===== src/rtl/stack_ctrl.sv =====
// stack_ctrl -- command master for the 8x8 stack block.
//
// Accepts push/pop/clear/nop requests on a valid/ready port, drives the
// stack's cmd/data_in for exactly one clock per accepted operation and
// returns one response beat (popped byte + error flag) per request. The
// stack itself has no reset, so this block issues a clear after every reset.
//
// Optional feature macro: STACK_CTRL_CHECK_EN
//   When defined, the local occupancy count is cross-checked against the
//   stack's full/empty flags. Any disagreement sets the sticky sync_err and
//   forces rsp_err on the push/pop that completed with it.
//   When undefined, sync_err is tied low.
//
// Ports:
//   clk, rst_n                 clock, asynchronous active-low reset
//   req_valid/req_ready        request handshake
//   req_op[1:0], req_data[7:0] 00 nop, 01 clear, 10 push, 11 pop; push data
//   rsp_valid/rsp_ready        response handshake
//   rsp_data[7:0], rsp_err     popped byte (0 otherwise), reject/stack error
//   stk_cmd, stk_data_in       registered command/data to the stack
//   stk_data_out, stk_full, stk_empty, stk_error   stack status inputs
//   depth                      local occupancy count, 0..DEPTH
//   sync_err                   sticky flag/count mismatch
module stack_ctrl #(
  parameter int DEPTH  = 8,
  parameter int RD_LAT = 1,
  localparam int DW    = $clog2(DEPTH + 1)
) (
  input  logic          clk,
  input  logic          rst_n,
  input  logic          req_valid,
  output logic          req_ready,
  input  logic [1:0]    req_op,
  input  logic [7:0]    req_data,
  output logic          rsp_valid,
  input  logic          rsp_ready,
  output logic [7:0]    rsp_data,
  output logic          rsp_err,
  output logic [1:0]    stk_cmd,
  output logic [7:0]    stk_data_in,
  input  logic [7:0]    stk_data_out,
  input  logic          stk_full,
  input  logic          stk_empty,
  input  logic          stk_error,
  output logic [DW-1:0] depth,
  output logic          sync_err
);

  localparam int CW = (RD_LAT > 1) ? $clog2(RD_LAT) : 1;

  localparam logic [1:0] OP_NOP  = 2'b00;
  localparam logic [1:0] OP_CLR  = 2'b01;
  localparam logic [1:0] OP_PUSH = 2'b10;
  localparam logic [1:0] OP_POP  = 2'b11;

  typedef enum logic [2:0] {INIT0, INIT1, IDLE, ISSUE, WAIT, RESP} state_t;

  state_t          state_reg;
  logic [1:0]      op_reg;
  logic [CW-1:0]   cnt_reg;
  logic [DW-1:0]   depth_upd;
  logic            force_err;
  logic            reject;

  // Occupancy after the in-flight operation completes; a stack-reported
  // error means the operation had no effect.
  always_comb begin
    depth_upd = depth;
    if (!stk_error) begin
      case (op_reg)
        OP_PUSH: depth_upd = depth + DW'(1);
        OP_POP:  depth_upd = depth - DW'(1);
        OP_CLR:  depth_upd = '0;
        default: depth_upd = depth;
      endcase
    end
  end

  // Requests that would overflow/underflow never reach the stack.
  assign reject = ((req_op == OP_PUSH) && (depth == DW'(DEPTH))) ||
                  ((req_op == OP_POP)  && (depth == '0));

`ifdef STACK_CTRL_CHECK_EN
  function automatic logic flags_mismatch(input logic [DW-1:0] d,
                                          input logic full, input logic empty);
    return ((d == DW'(DEPTH)) != full) || ((d == '0) != empty);
  endfunction

  logic chk_cap;
  logic chk_idle;

  // At the capture edge the stack flags already reflect the operation, so
  // they are compared with the post-operation count.
  assign chk_cap   = flags_mismatch(depth_upd, stk_full, stk_empty);
  assign chk_idle  = flags_mismatch(depth, stk_full, stk_empty);
  assign force_err = ((op_reg == OP_PUSH) || (op_reg == OP_POP)) && chk_cap;

  always_ff @(posedge clk or negedge rst_n) begin
    if (!rst_n) begin
      sync_err <= 1'b0;
    end else if (((state_reg == WAIT) && (cnt_reg == '0) && chk_cap) ||
                 ((state_reg == IDLE) && chk_idle)) begin
      sync_err <= 1'b1;
    end
  end
`else
  logic unused_flags;
  assign unused_flags = stk_full ^ stk_empty;
  assign force_err    = 1'b0;
  assign sync_err     = 1'b0;
`endif

  always_ff @(posedge clk or negedge rst_n) begin
    if (!rst_n) begin
      state_reg   <= INIT0;
      op_reg      <= OP_NOP;
      cnt_reg     <= '0;
      stk_cmd     <= OP_NOP;
      stk_data_in <= '0;
      req_ready   <= 1'b0;
      rsp_valid   <= 1'b0;
      rsp_data    <= '0;
      rsp_err     <= 1'b0;
      depth       <= '0;
    end else begin
      case (state_reg)
        INIT0: begin
          stk_cmd   <= OP_CLR;   // stack contents are unknown after reset
          state_reg <= INIT1;
        end
        INIT1: begin
          stk_cmd   <= OP_NOP;
          req_ready <= 1'b1;
          state_reg <= IDLE;
        end
        IDLE: begin
          if (req_valid && req_ready) begin
            req_ready <= 1'b0;
            op_reg    <= req_op;
            if ((req_op == OP_NOP) || reject) begin
              rsp_data  <= '0;
              rsp_err   <= reject;
              rsp_valid <= 1'b1;
              state_reg <= RESP;
            end else begin
              stk_cmd <= req_op;
              if (req_op == OP_PUSH) begin
                stk_data_in <= req_data;
              end
              state_reg <= ISSUE;
            end
          end
        end
        ISSUE: begin
          stk_cmd   <= OP_NOP;   // one-clock command pulse
          cnt_reg   <= CW'(RD_LAT - 1);
          state_reg <= WAIT;
        end
        WAIT: begin
          if (cnt_reg == '0) begin
            rsp_data  <= (op_reg == OP_POP) ? stk_data_out : 8'h00;
            rsp_err   <= stk_error | force_err;
            depth     <= depth_upd;
            rsp_valid <= 1'b1;
            state_reg <= RESP;
          end else begin
            cnt_reg <= cnt_reg - CW'(1);
          end
        end
        RESP: begin
          if (rsp_ready) begin
            rsp_valid <= 1'b0;
            req_ready <= 1'b1;
            state_reg <= IDLE;
          end
        end
        default: state_reg <= INIT0;
      endcase
    end
  end

endmodule


===== config.mk =====
export PLATFORM = asap7
export DESIGN_NAME = stack_ctrl
export DESIGN_NICKNAME = d
export VERILOG_FILES = /design/src/rtl/stack_ctrl.sv
export SDC_FILE = /design/constraint.sdc
export NUM_CORES = 1
export LEC_CHECK = 0
export BUFFER_PORTS_ARGS = -buffer_cell BUFx2_ASAP7_75t_R
export CAP_MARGIN = 20
export CORE_MARGIN = 2
export CORE_UTILIZATION = 25
export CORNER = TC
export CTS_CLUSTER_DIAMETER = 50
export DETAILED_ROUTE_END_ITERATION = 8
export SLEW_MARGIN = 20
export SYNTH_ARGS = -nofsm -noshare
export SYNTH_HDL_FRONTEND = slang
export SYNTH_SLANG_ARGS = --single-unit

===== constraint.sdc =====
# times in ps, capacitances in fF
create_clock -name clk -period 400 [get_ports clk]
set_input_delay 100 -clock clk [delete_from_list [all_inputs] [get_ports clk]]
set_output_delay 100 -clock clk [all_outputs]
set_load 5 [all_outputs]

# Yosys cells after proc, flatten, opt, wreduce, memory -nomap -nowiden
# Cells that the tools add are included.
# word_totals
regBits	31
inputBits	25
wordCells	83
# classes
n_addsub	3
eq_ne	16
n_mux	28
n_bitwise	3
n_reduce_logical	23
# op_table
op	count
8-bit 2-to-1 mux	4
3-bit case mux with 6 select lines	1
8-bit case mux with 2 select lines	1
3-bit 2-to-1 mux	4
4-bit case mux with 3 select lines	1
4-bit AND reduction	3
3-bit nonzero test	4
1-bit 2-to-1 mux	10
2-bit inequality test, second input constant	5
3-bit AND reduction	3
2-bit == test, second input constant	4
3-bit by 2-bit == test with 1-bit output, second input constant	2
3-bit == test, second input constant	2
1-bit case mux with 3 select lines	2
2-bit case mux with 3 select lines	1
5-bit AND reduction	1
4-bit by 1-bit adder with 4-bit output, second input constant	1
4-bit == test, second input constant	1
4-bit logical NOT	1
2-bit 2-to-1 mux	2
1-bit case mux with 2 select lines	2
2-bit nonzero test	2
4-bit by 1-bit subtractor with 4-bit output, second input constant	1
3-bit by 1-bit == test with 1-bit output, second input constant	1
other kinds (9)	14

# Longest topological paths before layout
# Gate-level depths: netlist of run 1.
# logic_depth
depth_word	7
depth_mapped	8
mapped_depth_nobuf	6

# Worst setup path after synthesis of run 1
# Ideal clock, no wire load.
# synth_timing
path_kind	register to register
start	reg depth[1]
end	reg depth[2]
setup_ps	24.9
arrival_ps	260.9
t_required_ps	375.1
setup_slack_ps	114.2
path_stages_with_launch	7
n_path_buf	0
synth_period_minus_slack_ps	285.8
path_cell_list	DFFASRHQNx1 -> INVx1 -> FAx1 -> XOR2x2 -> NAND2x1 -> OA33x2 -> OAI21x1
# synth_between
elab_chain_cells	2
elab_cells_between_ends	3
# synth_lines
element	line	rtl
from (decl)	45	output logic [DW-1:0] depth,
from (signal assigned)	163	depth <= depth_upd;
4-bit by 1-bit subtractor with 4-bit output / 4-bit by 1-bit adder with 4-bit output (equally long branches)	72, 71	
4-bit case mux with 3 select lines *	70	case (op_reg)
# Every way passes the cells marked *; elsewhere a longest branch is shown, timed or not.
# A chain may end at the register's enable or synchronous reset.

# Worst setup path after layout of run 1
# layout_timing
start	reg depth[2]
end	reg stk_data_in[5]
# layout_between
elab_chain_cells	6
elab_cells_between_ends	8
# layout_lines
element	line	rtl
4-bit == test / 4-bit logical NOT (equally long branches)	80, 81	
1-bit logical AND, on equally long branches	80, 81	
1-bit logical OR *	80	assign reject = ((req_op == OP_PUSH) && (depth == DW'(DEPTH))) ||
1-bit logical OR *	140	if ((req_op == OP_NOP) || reject) begin
1-bit NOT (no source line) *	-	
4-bit AND reduction (no source line) *	-	
to (signal assigned)	148	stk_data_in <= req_data;
to (decl)	40	output logic [7:0] stk_data_in,
# Marked as above.

==> metrics.txt, run 1 <==
via/cell ratio 5.59; CP peak stage delay 99 ps; post-synth cell types 37; area delta synth->final 26.3%; ys flop type DFFASRHQNx1; Arr. time, crit path 351 ps; Worst VDD drop 1.43 mV; Setup Buffers After CTS 0; routed vias 1751; Die Footprint 192 um^2; CP Capture Type flip-flop; GR Overflow Total 0; synth cell count leaders DFFASRHQNx1 (30), INVx1 (29), OA21x2 (16); clk sinks 30; CP required 435 ps; Startpoint Class flip-flop; pin count of the biggest net entering global routing 31; WL/cell 1.74 um; Mapped Cells 168; Clock Skews 4.81 ps; Detailed Route WL 546 um; CP max stage cell OR5x1; die width 13.9 um; IO buf count 47; gr usage total 0.0344; CTS tree built; Setup WS pre-CTS 68.4 ps; gpl congestion 0.499; RSZ-0062 raised after global routing no; clock buffer depth 2; ANT cells 0; post_cts resized 0; count of TritonRoute iterations in the first routing pass 4; Die Y 13.9 um; synth warn 1; Hold Violations, Final 0; ratio of cells with drive above 1 in the final layout 0.395; Leak 25.1 nW; Min-Delay Path Class primary input to flip-flop; Worst slew margin 0.550; Async SR Flop Fraction 1.00; vias in the first global route 1610; worst-path cell chain AND3x2 -> AO21x1 -> OR5x1 -> NAND2x1 -> OA21x2; outcome completed; Core Box Area 92.4 um^2; sequential cell area fraction in the yosys report 0.468; worst setup slack after layout 83.4 ps; final setup TNS 0 ps; Final setup viols 0; CP top delay family simple AND/OR/NAND/NOR gates; IO Count 51; CTS buffer count 5; CP Buf/Inv Count 0; cell taking the most area after synthesis DFFASRHQNx1; initial core utilization 0.263; DP HPWL 424 um; Slew Viols, Final 0; Clock Latency Late Sink 52 ps; first-pass GRT wire length 864 um; Final period util 0.791; top cell type's share of synthesized area 0.468; Cell Area, Synth 24.3 um^2; DRT antenna net count 0; root buf cell BUFx2; Post-CTS Hold Fix Bufs 0; DRC errors left 0; Worst-path clk slew 33 ps; fin crit period 317 ps; Yosys reg bits 30; mean post-synth cell area 0.145 um^2; count leader, synth DFFASRHQNx1; # rows 35; Worst Max-Slew Pin Slew 144 ps; Max-Cap Viols 0; Fmax 3160 MHz; biggest regs rsp_data x8, stk_data_in x8, depth x4; pwr/cell area 4670 mW/mm^2; Setup Crit Path Kind flip-flop to flip-flop; worst-path maximum fanout 16; # nets final 268; DRT iter0 DRCs 36; synth top area cells DFFASRHQNx1 (47%), OA21x2 (6.7%), INVx1 (5.2%), NAND2x1 (5.0%), AO32x2 (3.2%); H-tree levels 2
==> per-stage QoR <==
| step | hold WS, ps | util | area, um^2 | std cells | power (W) |
|---|---|---|---|---|---|
| 6_report | 64.5 | 0.332 | 30.7 | 313 | 0.000143 |
| 5_1_grt | 59.0 | 0.332 | 30.7 | 313 | 0.000149 |
| 4_1_cts | 62.5 | 0.332 | 30.7 | 313 | 0.000145 |
| 3_5_place_dp | 67.6 | 0.323 | 29.8 | 305 | 0.0000796 |
| 3_3_place_gp | 68.1 | 0.323 | 29.8 | 305 | 0.0000795 |
| 2_1_floorplan | 64.4 | - | 25.6 | 197 | 0.0000733 |
==> path summary, 6_finish.rpt <==
path	slack [ps]	depth (start not counted)	end	from
setup / recovery	83	5	stk_data_in[5]	depth[2]
hold / removal	65	2	rsp_data[4]	stk_data_out[4]
setup reg to reg	83	5	stk_data_in[5]	depth[2]
hold reg to reg	66	1	depth[0]	depth[0]
max in group asynchronous	302	1	stk_cmd[1]	rst_n
min in group asynchronous	66	1	stk_data_in[4]	rst_n
==> report_power, final <==
part           switching (W)  internal (W)  leakage [nW]
clock network      0.0000332     0.0000327         0.989
registers        0.000000606     0.0000633          5.30
logic             0.00000845    0.00000492          18.8
total              0.0000423      0.000101          25.1
==> layer usage <==
metal | up-vias | wire length [um] | track usage
M1 | 674 | - | -
M2 | 954 | 242 | 0.0846
M3 | 105 | 221 | 0.0548
M4 | 18 | 65 | 0.0213
M5 | 0 | 16 | 0.0102
M6 | 0 | 0 | 0
M7 | - | 0 | 0
==> layout make-up <==
class,instances,area [um^2]
clock buffers,7,0.744
clock inverters,1,0.0875
fillers,482,61.7
inverters,31,1.43
multi-input cells,95,10.1
flip-flops and latches,30,11.4
well taps,70,2.04
tie cells,31,1.36
repair buffers,48,3.51
==> kinds of logic (layout without fill, tap and decap cells) <==
kind of cell    Yosys count  count (layout)  synth area share
fa+ha+maj                 1               1           0.00840
simple gates             43              43             0.167
compound gates           49              49             0.228
other cells               2              31           0.00360
flops                    30              30             0.468
buf+inv                  41              87             0.111
xor+xnor                  2               2            0.0132
==> cells in the final DEF (no fill, tap or decap), types with 5 or more instances in the layout <==
master       Yosys  final
AO32x2           6      6
OA21x2          16     16
AND2x2           6      6
OAI21x1          5      5
OR3x1            5      5
AO21x1           7      7
TIEHIx1          1     30
NOR2x1           6      6
BUFx2            3     52
DFFASRHQNx1     30     30
NAND2x1         14     14
INVx1           29     29
No activity file was read; power rests on OpenSTA's default activity.
==> run 2, diff against run 1 <==
clock period = 300 ps   (was 400 ps; I/O delays follow)
==> run 2 against run 1 <==
Hold slack got worse by 26 ps. Clock power rose by 32%. Sequential power is 33% higher. First-iteration DRC count is 2.8% higher. Worst setup slack lost 58 ps. Final cell count rose by 2.6%. Die area unchanged. Clock-buffer cell count is the same. Critical path type unchanged. Critical endpoint unchanged. Largest cell class unchanged.
==> metrics.txt, run 2 (same netlist as run 1, synthesis figures left out) <==
outcome completed; worst-path maximum fanout 16 (unchanged); root buf cell BUFx2; # nets final 276 (+3.0%); via/cell ratio 5.49 (-1.9%); clk sinks 30 (unchanged); cells on worst reg2reg path 6 (+1); Final setup viols 0 (unchanged); Clock Latency Late Sink 52 ps (about the same); Sw Ratio 0.291 (-0.00426); Hold Violations, Final 0 (unchanged); Worst Max-Slew Pin Slew 136 ps (-7.54 ps); cell internal pwr 0.000135 W (+34%); # rows 35 (unchanged); Startpoint Class flip-flop; pwr/cell area 6070 mW/mm^2 (+30%); worst setup slack after layout 25.3 ps (-58.1 ps); first-pass GRT wire length 861 um (-0.35%); Worst slew margin 0.574 (+0.0235); Setup WS pre-CTS 22.8 ps (-45.6 ps); Gate power share 0.100 (+0.006); worst hold stages 2 (unchanged); final setup TNS 0 ps (unchanged); Fmax 3640 MHz (+15%); Hold Path Origin stk_data_out[4]; R2R setup slack 25 ps (-58 ps); Leak 26.6 nW (+5.7%); Slew Viols, Final 0 (unchanged); count of TritonRoute iterations in the first routing pass 4 (unchanged); Min-Delay Path Class primary input to flip-flop; initial core utilization 0.263 (unchanged); DRC errors left 0 (unchanged); Final period util 0.916 (+0.124); post_cts resized 0 (unchanged); biggest regs rsp_data x8, stk_data_in x8, depth x4; RSZ-0062 raised after global routing no; sequential power share 0.445 (about the same); Reg-to-Reg Start depth[3]; vias in the first global route 1667 (+3.5%); Arr. time, crit path 310 ps (-41 ps); fill cell count 472 (-2.1%); pin count of the biggest net entering global routing 31 (unchanged); gr usage total 0.0344 (about the same); area delta synth->final 29.2%; Detailed Route WL 541 um (-0.92%); NetSw 0.0000555 W (+31%); Reg-to-Reg End stk_data_in[5]; fin crit period 275 ps (-41.9 ps); IO Count 51 (unchanged); Setup Crit Path Kind flip-flop to flip-flop; DRT antenna net count 0 (unchanged); Max-Cap Viols 0 (unchanged); Post-CTS Hold Fix Bufs 0 (unchanged); Worst VDD drop 1.38 mV (-3.4%); ANT cells 0 (unchanged); Core Box Area 92.4 um^2 (unchanged); H-tree levels 2 (unchanged); gpl congestion 0.498 (-0.24%); Die Footprint 192 um^2 (unchanged); DRT iter0 DRCs 37 (+2.8%); Hold Path Sink rsp_data[4]; Die Y 13.9 um (unchanged); ratio of cells with drive above 1 in the final layout 0.414 (+0.0193); DP HPWL 435 um (+2.7%); clock buffer depth 2 (unchanged); GR Overflow Total 0 (unchanged); CP required 335 ps (-99 ps); Clock Skews 4.46 ps (-0.358 ps); CTS buffer count 5 (unchanged); Setup Buffers After CTS 0 (unchanged); routed vias 1761 (+0.57%); CP Capture Type flip-flop; clock network fraction of total power 0.455 (-0.005); commonest non-fill, non-tap cell in the layout BUFx2; IO buf count 47 (unchanged); most frequent cells in the layout BUFx2 (52), DFFASRHQNx1 (30), TIEHIx1 (30); CTS tree built; Worst-path clk slew 31 ps (about the same); WL/cell 1.69 um (-3.4%); die width 13.9 um (unchanged)
## run 2: critical path, cell delays in order, from the launching register on
cell and delay [ps]:
DFFASRHQNx1 89, INVx3 16, AO21x1 23, OR5x1 48, BUFx3 35, NAND2x1 18, OA21x2 24
## run 2: power groups by stage
stage | Sequential (W) | Combinational, W | Clock, W
floorplan | 0.0000881 | 0.00000966 | 0
global placement | 0.0000877 | 0.0000191 | 0
detailed placement | 0.0000877 | 0.0000192 | 0
CTS | 0.0000847 | 0.0000192 | 0.0000891
global route | 0.0000847 | 0.0000205 | 0.0000929
finish | 0.0000848 | 0.0000191 | 0.0000867
## run 2: layout make-up
| class | count | area [um^2] | share of cell area |
|---|---|---|---|
| flip-flops and latches | 30 | 11.4 | 0.362 |
| clock inverters | 1 | 0.0875 | 0.00279 |
| repair buffers | 56 | 4.21 | 0.134 |
| tie cells | 31 | 1.36 | 0.0432 |
| multi-input cells | 95 | 10.1 | 0.323 |
| well taps | 70 | 2.04 | 0.0651 |
| clock buffers | 7 | 0.744 | 0.0237 |
| inverters | 31 | 1.43 | 0.0455 |
## run 2: metrics by stage
stage	power (W)	instances	hold slack (ps)	utilization	area [um^2]
2_1_floorplan	0.0000977	197	53.8	-	25.6
6_report	0.000191	321	38.3	0.340	31.4
3_3_place_gp	0.000107	313	68.6	0.331	30.5
4_1_cts	0.000193	321	36.4	0.340	31.4
5_1_grt	0.000198	321	33.7	0.340	31.4
3_5_place_dp	0.000107	313	69.7	0.331	30.5
## run 2: worst max-delay path by stage
| stage | cells past startpoint | end | start | slack (ps) |
|---|---|---|---|---|
| finish | 6 | stk_data_in[5] | depth[3] | 25 |
| global route | 6 | stk_data_in[0] | depth[3] | 17 |
| CTS | 6 | stk_data_in[5] | depth[3] | 25 |
| detailed placement | 6 | rsp_err | req_op[0] | 23 |
| global placement | 6 | rsp_err | req_op[0] | 24 |
| floorplan | 6 | depth[2] | depth[1] | 14 |
## run 2: metal layers
layer	routed length (um)	vias up	track usage
M7	0	-	0
M6	0	0	0
M5	19	0	0.0125
M4	58	22	0.0197
M3	213	87	0.0549
M2	249	962	0.0838
M1	-	690	-
